[config.mk]
export PLATFORM = asap7
export DESIGN_NAME = lsu_rq_arbiter
export DESIGN_NICKNAME = d
export VERILOG_FILES = /design/src/rtl/lsu_pkg.sv /design/src/rtl/rr_pick4.sv /design/src/rtl/lsu_rq_arbiter.sv
export SDC_FILE = /design/constraint.sdc
export NUM_CORES = 1
export LEC_CHECK = 0
export BUFFER_PORTS_ARGS = -buffer_cell BUFx2_ASAP7_75t_R
export CAP_MARGIN = 5
export CORE_UTILIZATION = 30
export CORNER = WC
export CTS_CLUSTER_SIZE = 40
export DETAILED_ROUTE_END_ITERATION = 10
export PLACE_DENSITY = 0.52
export SLEW_MARGIN = 0
export SYNTH_ARGS = -nofsm -noshare
export SYNTH_HDL_FRONTEND = slang
export SYNTH_HIERARCHICAL = 1
export SYNTH_MINIMUM_KEEP_SIZE = 0
export SYNTH_SLANG_ARGS = --single-unit
export TNS_END_PERCENT = 5
[constraint.sdc]
# times in ps, capacitances in fF
create_clock -name clk -period 470 [get_ports clk]
set_clock_uncertainty 15 [all_clocks]
set_input_delay 0 -clock clk [delete_from_list [all_inputs] [get_ports clk]]
set_output_delay 0 -clock clk [all_outputs]
set_load 5 [all_outputs]
[src/rtl/lsu_pkg.sv]
// Shared encodings for the LSU request arbiter: slot states, width/command
// encodings and tag sizing.
package lsu_pkg;

   localparam int NUM_SLOTS = 4;
   localparam int TAG_W     = 2;
   localparam int ADDR_W    = 16;
   localparam int DATA_W    = 16;

   typedef enum logic [1:0] {
      SLOT_FREE   = 2'd0,
      SLOT_PEND   = 2'd1,
      SLOT_ISSUED = 2'd2
   } slot_state_t;

   localparam logic WIDTH_16 = 1'b0;
   localparam logic WIDTH_8  = 1'b1;

   localparam logic CMD_RD = 1'b0;
   localparam logic CMD_WR = 1'b1;

endpackage

[src/rtl/rr_pick4.sv]
// Four-way grant picker: round-robin from a pointer, or fixed priority with
// slot 0 highest when RR_EN is 0. Purely combinational.
module rr_pick4
   import lsu_pkg::*;
#(
   parameter int RR_EN = 1
) (
   input  logic [3:0]       pend,
   input  logic [TAG_W-1:0] ptr,
   output logic [3:0]       gnt,
   output logic [TAG_W-1:0] idx,
   output logic             any
);

   logic [TAG_W-1:0] base;
   logic [TAG_W-1:0] cand;
   logic             found;

   // scan pending slots starting at the base, wrapping 3->0 through the 2-bit add
   always_comb begin
      gnt   = '0;
      idx   = '0;
      any   = |pend;
      found = 1'b0;
      cand  = '0;
      base  = (RR_EN != 0) ? ptr : '0;
      for (int k = 0; k < 4; k++) begin
         cand = base + TAG_W'(k);
         if (!found && pend[cand]) begin
            found     = 1'b1;
            gnt[cand] = 1'b1;
            idx       = cand;
         end
      end
   end

endmodule

[src/rtl/lsu_rq_arbiter.sv]
// Four-slot request buffer in front of the LSU. Stations post requests into
// their own slot; one pending slot is granted per cycle and issued unless the
// LSU holds. Reads wait in ISSUED for a completion notice, writes free at issue.
module lsu_rq_arbiter
   import lsu_pkg::*;
#(
   parameter int RR_EN = 1
) (
   input  logic                        clk,
   input  logic                        a_rst,
   input  logic [NUM_SLOTS-1:0]        st_valid,
   input  logic [NUM_SLOTS*ADDR_W-1:0] st_addr,
   input  logic [NUM_SLOTS*DATA_W-1:0] st_data,
   input  logic [NUM_SLOTS-1:0]        st_width,
   input  logic [NUM_SLOTS-1:0]        st_cmd,
   output logic [NUM_SLOTS-1:0]        st_ready,
   input  logic                        flush,
   output logic [ADDR_W-1:0]           rq_addr,
   output logic [DATA_W-1:0]           rq_data,
   output logic                        rq_width,
   output logic                        rq_cmd,
   output logic [TAG_W-1:0]            rq_tag,
   output logic                        rq_start,
   input  logic                        rq_hold,
   input  logic                        rs_wb,
   input  logic [TAG_W-1:0]            rs_tag
);

   slot_state_t          state [NUM_SLOTS];
   logic [TAG_W-1:0]     ptr;
   logic [ADDR_W-1:0]    addr_q [NUM_SLOTS];
   logic [DATA_W-1:0]    data_q [NUM_SLOTS];
   logic [NUM_SLOTS-1:0] width_q;
   logic [NUM_SLOTS-1:0] cmd_q;
   logic [NUM_SLOTS-1:0] pend;
   logic [NUM_SLOTS-1:0] cap;
   logic [NUM_SLOTS-1:0] gnt;
   logic [TAG_W-1:0]     gnt_idx;
   logic                 any_pend;
   logic                 issue;

   // decode registered slot state; flush blocks any capture that cycle
   always_comb begin
      pend     = '0;
      st_ready = '0;
      cap      = '0;
      for (int i = 0; i < NUM_SLOTS; i++) begin
         pend[i]     = (state[i] == SLOT_PEND);
         st_ready[i] = (state[i] == SLOT_FREE);
         cap[i]      = st_valid[i] & st_ready[i] & ~flush;
      end
   end

   rr_pick4 #(.RR_EN(RR_EN)) u_pick (
      .pend (pend),
      .ptr  (ptr),
      .gnt  (gnt),
      .idx  (gnt_idx),
      .any  (any_pend)
   );

   assign issue = any_pend & ~rq_hold;

   // per-slot state machines plus the round-robin pointer
   always_ff @(posedge clk or negedge a_rst) begin
      if (!a_rst) begin
         for (int i = 0; i < NUM_SLOTS; i++) state[i] <= SLOT_FREE;
         ptr <= '0;
      end else begin
         if (issue) ptr <= gnt_idx + TAG_W'(1);
         for (int i = 0; i < NUM_SLOTS; i++) begin
            case (state[i])
               SLOT_FREE:
                  if (cap[i]) state[i] <= SLOT_PEND;
               SLOT_PEND:
                  // an issuing slot ignores a concurrent flush
                  if (issue && gnt[i])
                     state[i] <= (cmd_q[i] == CMD_WR) ? SLOT_FREE : SLOT_ISSUED;
                  else if (flush)
                     state[i] <= SLOT_FREE;
               SLOT_ISSUED:
                  if (rs_wb && rs_tag == TAG_W'(i)) state[i] <= SLOT_FREE;
               default:
                  state[i] <= SLOT_FREE;
            endcase
         end
      end
   end

   // payload registers load on capture only; contents are don't-care while FREE
   always_ff @(posedge clk) begin
      for (int i = 0; i < NUM_SLOTS; i++) begin
         if (cap[i]) begin
            addr_q[i]  <= st_addr[ADDR_W*i +: ADDR_W];
            data_q[i]  <= st_data[DATA_W*i +: DATA_W];
            width_q[i] <= st_width[i];
            cmd_q[i]   <= st_cmd[i];
         end
      end
   end

   // request to the LSU from the granted slot, zero when nothing is pending
   always_comb begin
      rq_start = any_pend;
      rq_addr  = '0;
      rq_data  = '0;
      rq_width = 1'b0;
      rq_cmd   = 1'b0;
      rq_tag   = '0;
      if (any_pend) begin
         rq_addr  = addr_q[gnt_idx];
         rq_data  = data_q[gnt_idx];
         rq_width = width_q[gnt_idx];
         rq_cmd   = cmd_q[gnt_idx];
         rq_tag   = gnt_idx;
      end
   end

endmodule
==> impl_metrics.toml, run 1 <==
[route]
dr.pass1.iters = 4
ant_nets = 0
via_per_inst = 6.30
vias = 11400
drc = 0
first_iter_violations = 203
routed_wl_mm = 3.71
wl_per_cell_um = 2.04

[yosys]
synth_area_um2 = 111
yosysWarnings = 33
syn_avg_cell_area_um2 = 0.118
synth-seq-cells = 146
synth_top_cell_area_share_pct = 35.7
ys_seq_area_share_pct = 39.1
yosysTopAreaCell = "DFFHQNx1"
yosys-top-cells-area = "DFFHQNx1 (36%), AND4x1 (12%), AO21x1 (8.7%), AO21x2 (6.3%), INVx1 (6.2%)"
synthCells = 939
synth.distinct_cells = 35

[worst_setup_path]
crit_chain = "INVx1 > AND2x4 > INVx3 > OR3x1 > AND3x4 > BUFx12f > BUFx12f > BUFx6f > AO21x1 > AO32x1 > BUFx3"
crit_path_frequent_cell = "BUFx12f"
start_kind = "register"
critical_path_required_ps = 455
r2r_setup_slack_ps = 17
reg2reg_depth = 8
path_class = "reg2out"
cp_max_fo = 7
cpPeakStageDelay_ps = 93
cp_slowest_cell = "DFFASRHQNx1"
end_kind = "output port"
arrival_ps = 599

[die]
placeableCoreArea_um2 = 369
fp.dieH_um = 21.3
num_io_pins = 188
fp.dieArea_um2 = 452
initial_core_util_pct = 30.2
num_rows = 71
die_x_um = 21.3

[clock_network]
cts_made_buffers = 17
htree_levels = 4
clockRootBuffer = "BUFx4"
cts_tree = "done"
clockBufferDepth = 2
cts_sinks = 146
clk_latency_ps = 128
clk_pin_slew_ps = 24

[finish]
drive_gt1_share_pct = 56.7
final_nets = 1808
diodes = 0
fillers = 2011
final_area_um2 = 174
utilization_pct = 47.2
fin_cells = 1816
syn_to_final_growth_pct = 56.5

[global_routing]
grt_pass1_vias = 9635
grt_remaining_overflow = 0
track_usage_pct = 9.39
grt_pass1_wl_mm = 5.25
grt_max_degree = 43

[sta]
drv_slew = 0
rsz0062_at_grt = "true"
whs_ps = -9.49
finalCritPeriodShare_pct = 131
setup_viol = 37
slew_headroom_pct = 23.7
fin_crit_ps = 614
setup-tns-final_ps = -4838
worst_slack_ps = -144
hold_viol = 18
worst_pin_slew_ps = 244
fmax_mhz = 1630

[placement]
io_buffers = 187
place_ws_ps = -48.0
dpl.hpwl_mm = 2.36
dpl_cell_area_um2 = 125
dp.cells = 1222
gp_congestion = 0.588

[min_path]
whs_path_depth = 6
hp-class = "in2reg"

[power_and_ir_drop]
ir_worst_vdd_uv = 3430
leakagePower_uw = 2.21
powerDensity_mw_per_mm2 = 10100

[outcome]
status = "complete, but fails checks"
violations = "hold timing, setup timing"

[job]
maxCapViolCount = 0
[what timing repair did]
action	CTS	global route
hold buffers	255	303
cloned	1	0
pin swaps	4	1
hold endpoints to repair	156	84
gates resized for setup	61	11
setup buffers	2	1
setup endpoints to repair	37	39
[cells in the final DEF, fill, tap and decap left out, types with 4 or more instances in the layout]
cell,n
AND2x2,12
AND3x1,5
AND4x1,136
AO21x1,111
AO21x2,69
AO32x1,38
BUFx10,19
BUFx12f,8
BUFx2,749
BUFx3,37
BUFx4f,4
BUFx6f,16
DFFASRHQNx1,10
DFFHQNx1,136
INVx1,156
INVx3,6
NAND2x1,71
NOR2x1,35
OAI21x1,5
OR3x1,8
OR4x2,5
TIEHIx1,10
[worst max-delay path, delay by kind of cell, from the launching register on]
family                 cells  cell delay, ps
AOI/OAI and AO/OA          2              76
buffers and inverters      6             166
DFF                        1              93
and+or+nand+nor            3             130
[flip-flops by register name, indices dropped and copies added, names as in the netlist]
register	count
width_q	4
cmd_q	4
data_q	64
addr_q	64
ptr	2
state	8
[final cells by class]
type                    count  area, um^2  area share [%]
repair buffers            811        62.4            35.8
multi-input cells         513        50.2            28.8
flip-flops and latches    146        43.4            25.0
inverters                 162        7.39            4.25
clock buffers              25        5.21            2.99
well taps                 142        4.14            2.38
clock inverters             7       0.831           0.477
tie cells                  10       0.437           0.251
[cell families (layout without fill, tap and decap cells)]
logic type | count (synthesis) | in the layout | synth area share [%]
flops | 146 | 146 | 39.1
compound gates | 233 | 233 | 20.7
other cells | 1 | 10 | 0.0393
buf+inv | 279 | 1005 | 16.2
xor+xnor | 1 | 1 | 0.144
simple gates | 279 | 279 | 23.9
[synthesized netlist by cell type]
library cell,n
AND2x2,17
AND3x1,6
AND4x1,136
AO21x1,111
AO21x2,69
AO22x1,1
AO32x1,38
AOI21x1,1
AOI22x1,1
BUFx12f,2
BUFx16f,1
BUFx2,79
BUFx3,16
BUFx4f,2
BUFx6f,17
DFFASRHQNx1,10
DFFHQNx1,136
INVx1,158
INVx2,1
INVx3,1
INVx4,1
INVx8,1
NAND2x1,71
NAND2x2,1
NOR2x1,35
OA211x2,2
OA21x2,3
OA22x2,1
OAI21x1,5
OAI22x1,1
OR3x1,8
OR4x1,1
OR4x2,4
TIEHIx1,1
XOR2x2,1
[through the flow]
| stage | hold slack (ps) | power (uW) |
|---|---|---|
| floorplan | -43.2 | 1190 |
| CTS | -93.1 | 1680 |
| finish | -9.49 | 1760 |
| global route | -17.2 | 1820 |
| global placement | -1.19 | 1270 |
| detailed placement | -1.05 | 1270 |
[metal layers]
layer  wire [um]  GRT usage (%)  part of all wire, %
M7             0              0                    0
M6             0              0                    0
M5           145           3.22                  3.9
M4           291           2.48                  7.8
M3          1740           17.8                   47
M2          1530           22.5                   41
[worst paths after layout]
path / startpoint / endpoint
worst max-delay path: state[2]$_DFFE_PN0P_ / rq_addr[15]
worst min-delay path: st_data[32] / data_q[2][0]$_DFFE_PP_
worst max register to register: state[2]$_DFFE_PN0P_ / cmd_q[2]$_DFFE_PP_
worst min register to register: width_q[2]$_DFFE_PP_ / width_q[2]$_DFFE_PP_
max in group asynchronous: a_rst / ptr[1]$_DFFE_PN0P_
min in group asynchronous: a_rst / state[0]$_DFFE_PN0P_
[report_power, final]
group / internal [uW] / switching (uW)
Sequential: 450 / 58.9
Clock: 187 / 124
Combinational: 473 / 465
Note: power is estimated with default switching activity, not from simulation.
==> inputs of run 2 (changes only) <==
Settings changed: CTS_BUF_LIST set to BUFx8_ASAP7_75t_R, SKIP_CTS_REPAIR_TIMING set to 1.
==> run 2 against run 1 <==
The flow still finishes with violations (hold timing, setup timing). Sequential power hardly changed. Routed wire length decreased by 6.2%. Worst setup slack better by 35 ps. Global-route usage is 0.50 points lower. Final cell count fell by 17%. Total power is 9.8% lower. Critical endpoint is now rq_addr[13].
==> impl_metrics.toml, run 2 (synthesized netlist as in run 1, its figures left out) <==
[route]
wl_m4_um = 280
top_layer = "M5"
m3WireLength_mm = 1.54
dr.pass1.iters = 4
wl_m2_mm = 1.51
wl_per_cell_um = 2.30
first_iter_violations = 183
via_per_inst = 6.72
vias = 10200
ant_nets = 0
drc = 0
routed_wl_mm = 3.48

[worst_setup_path]
cp_slowest_cell = "DFFASRHQNx1"
start_kind = "register"
path_class = "reg2out"
arrival_ps = 563
crit_path_frequent_cell = "BUFx2"
critical_path_required_ps = 455
end_kind = "output port"
cp_max_fo = 6
cpPeakStageDelay_ps = 93
crit_chain = "INVx1 > AND2x4 > INVx3 > OR3x1 > AND3x4 > BUFx12f > BUFx2 > AO21x1 > AO32x1 > BUFx2"

[finish]
fillers = 1952
seqCellArea_um2 = 43.4
diodes = 0
reg.largest.list = "addr_q x64, data_q x64, state x8"
syn_to_final_growth_pct = 35.4
drive_gt1_share_pct = 47.1
fin_cells = 1512
final_nets = 1504
multi_input_area_um2 = 50.2
final_cell_mix = "BUFx2 (440), INVx1 (156), AND4x1 (136), DFFHQNx1 (136), AO21x1 (111)"
final_common_cell = "BUFx2"

[sta]
fin_crit_ps = 578
rsz0062_at_grt = "true"
worst_slack_ps = -108
drv_slew = 0
worst_pin_slew_ps = 238
fmax_mhz = 1730
setup_viol = 36
hold_viol = 63
slew_headroom_pct = 25.8
setup-tns-final_ps = -3561
whs_ps = -55.3
finalCritPeriodShare_pct = 123

[clock_network]
cts_made_buffers = 17
cts_sinks = 146
htree_levels = 4
clk_latency_ps = 94
cts_tree = "done"
clk_pin_slew_ps = 26
clockRootBuffer = "BUFx8"
clockBufferDepth = 2

[outcome]
violations = "hold timing, setup timing"
status = "complete, but fails checks"

[die]
num_rows = 71
die_x_um = 21.3
fp.dieH_um = 21.3
initial_core_util_pct = 30.2
num_io_pins = 188
fp.dieArea_um2 = 452
placeableCoreArea_um2 = 369

[placement]
dp.cells = 1222
place_ws_ps = -48.0
io_buffers = 187
dpl.hpwl_mm = 2.36
gp_congestion = 0.588

[global_routing]
grt_pass1_wl_mm = 4.90
track_usage_pct = 8.89
grt_remaining_overflow = 0
grt_max_degree = 43
grt_pass1_vias = 8371

[job]
maxCapViolCount = 0

[power_and_ir_drop]
leakagePower_uw = 1.82
ir_worst_vdd_uv = 3010
powerDensity_mw_per_mm2 = 10500

[min_path]
hp-class = "in2reg"
## run 2: power by group
group          switching, uW  internal (uW)  leakage [uW]
Clock                    119            121        0.0810
Sequential              57.9            450         0.430
Combinational            439            400          1.31
Total                    615            970          1.82
## run 2: area by class of cell
cell class	count	share of cell area, %
clock buffers	20	2.32
clock inverters	12	0.784
inverters	162	4.93
multi-input cells	513	33.3
flip-flops and latches	146	28.8
well taps	142	2.75
tie cells	10	0.290
repair buffers	507	26.7
## run 2: worst paths after layout
path,start,end,slack [ps],cells after the start
max,state[2]$_DFFE_PN0P_,rq_addr[13],-108,10
min,st_data[19],data_q[1][3]$_DFFE_PP_,-55,3
max reg2reg,state[2]$_DFFE_PN0P_,ptr[1]$_DFFE_PN0P_,27,8
min reg2reg,cmd_q[3]$_DFFE_PP_,state[1]$_DFFE_PN0P_,78,1
max in group asynchronous,a_rst,state[2]$_DFFE_PN0P_,400,6
min in group asynchronous,a_rst,state[1]$_DFFE_PN0P_,7,6
## run 2: worst max-delay path: cells and delay by family, from the launching register on
kind	cells	cell delay [ps]
AND/OR/NAND/NOR	3	133
buffers and inverters	5	159
flip-flops	1	93
AO/OA/AOI/OAI	2	81
## run 2: routing by layer
| metal | track usage, % | up-vias |
|---|---|---|
| M1 | - | 3985 |
| M2 | 22.1 | 5385 |
| M3 | 15.9 | 656 |
| M4 | 2.60 | 136 |
| M5 | 3.13 | 0 |
| M6 | 0 | 0 |
| M7 | 0 | - |
## run 2: metrics by stage
stage / total power [uW] / utilization (%) / area [um^2] / hold slack, ps
after global placement: 1270 / 33.9 / 125 / -1.19
after global routing: 1640 / 40.9 / 151 / -59.6
after detailed placement: 1270 / 33.9 / 125 / -1.05
after CTS: 1500 / 35.1 / 130 / -110
final: 1590 / 40.9 / 151 / -55.3
after floorplan: 1190 / - / 113 / -43.2
==> inputs of run 3 (changes only) <==
Settings changed: CORE_UTILIZATION 30 to 40, PLACE_DENSITY 0.52 to 0.65.
==> run 3 against run 2 <==
The run still ends with hold timing, setup timing unresolved. Clock power barely moved. Largest power group unchanged. Design area rose by 1.1%. Sequential share of layout area fell by 0.30 points. Hold slack improved by 2.5 ps. Flip-flop and latch count did not move. Fmax fell by 0.11%. Core utilization rose by 15 points. Highest routed layer unchanged. Combinational power rose by 5.4%.
==> impl_metrics.toml, run 3 (synthesized netlist as in run 1, its figures left out) <==
[outcome]
status = "complete, but fails checks"
violations = "hold timing, setup timing"

[finish]
final_cell_mix = "BUFx2 (440), INVx1 (154), AND4x1 (136), DFFHQNx1 (136), AO21x1 (111)"
syn_to_final_growth_pct = 36.9
multi_input_area_um2 = 51.5
reg.largest.list = "addr_q x64, data_q x64, state x8"
seqCellArea_um2 = 43.4
diodes = 0
fillers = 1473
final_common_cell = "BUFx2"
drive_gt1_share_pct = 47.6
final_nets = 1516

[worst_setup_path]
path_class = "reg2out"
start_kind = "register"
r2r_start = "ptr[1]$_DFFE_PN0P_"
cp_max_fo = 15
end_kind = "output port"
critical_path_required_ps = 455
r2r-end = "ptr[1]$_DFFE_PN0P_"
r2r_setup_slack_ps = -9
arrival_ps = 564
reg2reg_depth = 9

[route]
drc = 0
wl_m2_mm = 1.29
routed_wl_mm = 3.31
via_per_inst = 6.84
dr.pass1.iters = 4
m3WireLength_mm = 1.56
wl_per_cell_um = 2.20
ant_nets = 0
wl_m4_um = 320
first_iter_violations = 218
vias = 10300

[global_routing]
grt_use_m2_pct = 24.8
use_m3_pct = 18.8
grt.busiest_layer = "M2"
gr-usage-m4_pct = 2.70
grt_max_degree = 40
track_usage_pct = 10.1
grt_remaining_overflow = 0
grt_pass1_vias = 8433
grt_pass1_wl_mm = 4.40

[sta]
fin_crit_ps = 579
rsz0062_at_grt = "true"
finalCritPeriodShare_pct = 123
drv_slew = 0
setup_viol = 38
whs_ps = -52.8
worst_pin_slew_ps = 227
worst_slack_ps = -109
fmax_mhz = 1730
slew_headroom_pct = 29.0
hold_viol = 64

[placement]
io_buffers = 187
dpl.hpwl_mm = 2.08
gp_congestion = 0.566
place_ws_ps = -43.9

[die]
num_rows = 61
die_x_um = 18.7
num_io_pins = 188
fp.dieH_um = 18.7
placeableCoreArea_um2 = 274
fp.dieArea_um2 = 349
initial_core_util_pct = 40.6

[clock_network]
clk_latency_ps = 92
cts_made_buffers = 17
htree_levels = 4
clockRootBuffer = "BUFx8"
clockBufferDepth = 2
cts_sinks = 146
clk_pin_slew_ps = 27
cts_tree = "done"

[min_path]
hp-class = "in2reg"
whs_path_depth = 3
hold_start = "st_data[9]"
worstHoldEndpoint = "data_q[0][9]$_DFFE_PP_"

[job]
maxCapViolCount = 0

[power_and_ir_drop]
powerDensity_mw_per_mm2 = 10700
power.total_uw = 1630
ir_worst_vdd_uv = 5310
leakagePower_uw = 1.85
[run 3: cell types whose count changed in the layout (fill, tap and decap cells not counted), moves of 2 or more]
cell	previous run	this run
BUFx8	20	17
BUFx6f	17	12
AND2x6	2	4
BUFx12f	7	9
INVx3	6	3
INVx1	156	154
INVx6	1	5
AND2x4	3	9
BUFx3	39	45
[run 3: stage by stage]
stage	TNS (ps)	hold WS [ps]	area [um^2]	instances	utilization, %
4_1_cts	-5057	-108	129	1234	47.2
3_5_place_dp	-1334	-3.92	124	1202	45.3
2_1_floorplan	-388	-43.2	113	948	-
3_3_place_gp	-1354	-3.81	124	1202	45.3
5_1_grt	-4312	-57.0	152	1504	55.6
6_report	-3597	-52.8	152	1504	55.6
[run 3: report_power, final]
group	switching, uW	internal [uW]	total [uW]
combinational	456	427	884
clock	130	112	242
sequential	57.4	449	507
[run 3: layout make-up]
cell class / instances / share of cell area [%]
multi-input combinational: 521 / 33.8
sequential: 146 / 28.5
timing repair buffer: 511 / 26.7
inverter: 162 / 4.91
tap: 122 / 2.34
clock buffer: 17 / 1.95
clock inverter: 15 / 1.41
tie: 10 / 0.287
[run 3: routing by layer]
| layer | vias to the layer above | share of wire, % |
|---|---|---|
| M1 | 4019 | - |
| M2 | 5409 | 39 |
| M3 | 716 | 47 |
| M4 | 147 | 9.7 |
| M5 | 0 | 4.2 |
| M6 | 0 | 0 |
| M7 | - | 0 |
[run 3: worst max-delay path, stage by stage, from the launching register on]
cell	delay (ps)
DFFASRHQNx1	93
INVx2	37
BUFx6f	37
NAND2x1	13
AO21x1	35
AND3x4	54
BUFx12f	34
BUFx12f	33
BUFx2	35
NAND2x1	15
AO32x1	42
BUFx3	39
[run 3: how the worst max path moves through the flow]
stage                          from     endpoint  slack, ps  cells past startpoint
5_1_grt          ptr[1]$_DFFE_PN0P_  rq_addr[15]       -128                     11
3_5_place_dp     ptr[1]$_DFFE_PN0P_   rq_addr[9]        -44                     10
4_1_cts          ptr[1]$_DFFE_PN0P_   rq_addr[8]       -148                     10
3_3_place_gp     ptr[1]$_DFFE_PN0P_   rq_addr[8]        -45                     10
6_report         ptr[1]$_DFFE_PN0P_  rq_addr[15]       -109                     11
2_1_floorplan  state[6]$_DFFE_PN0P_  rq_addr[10]        -12                     12
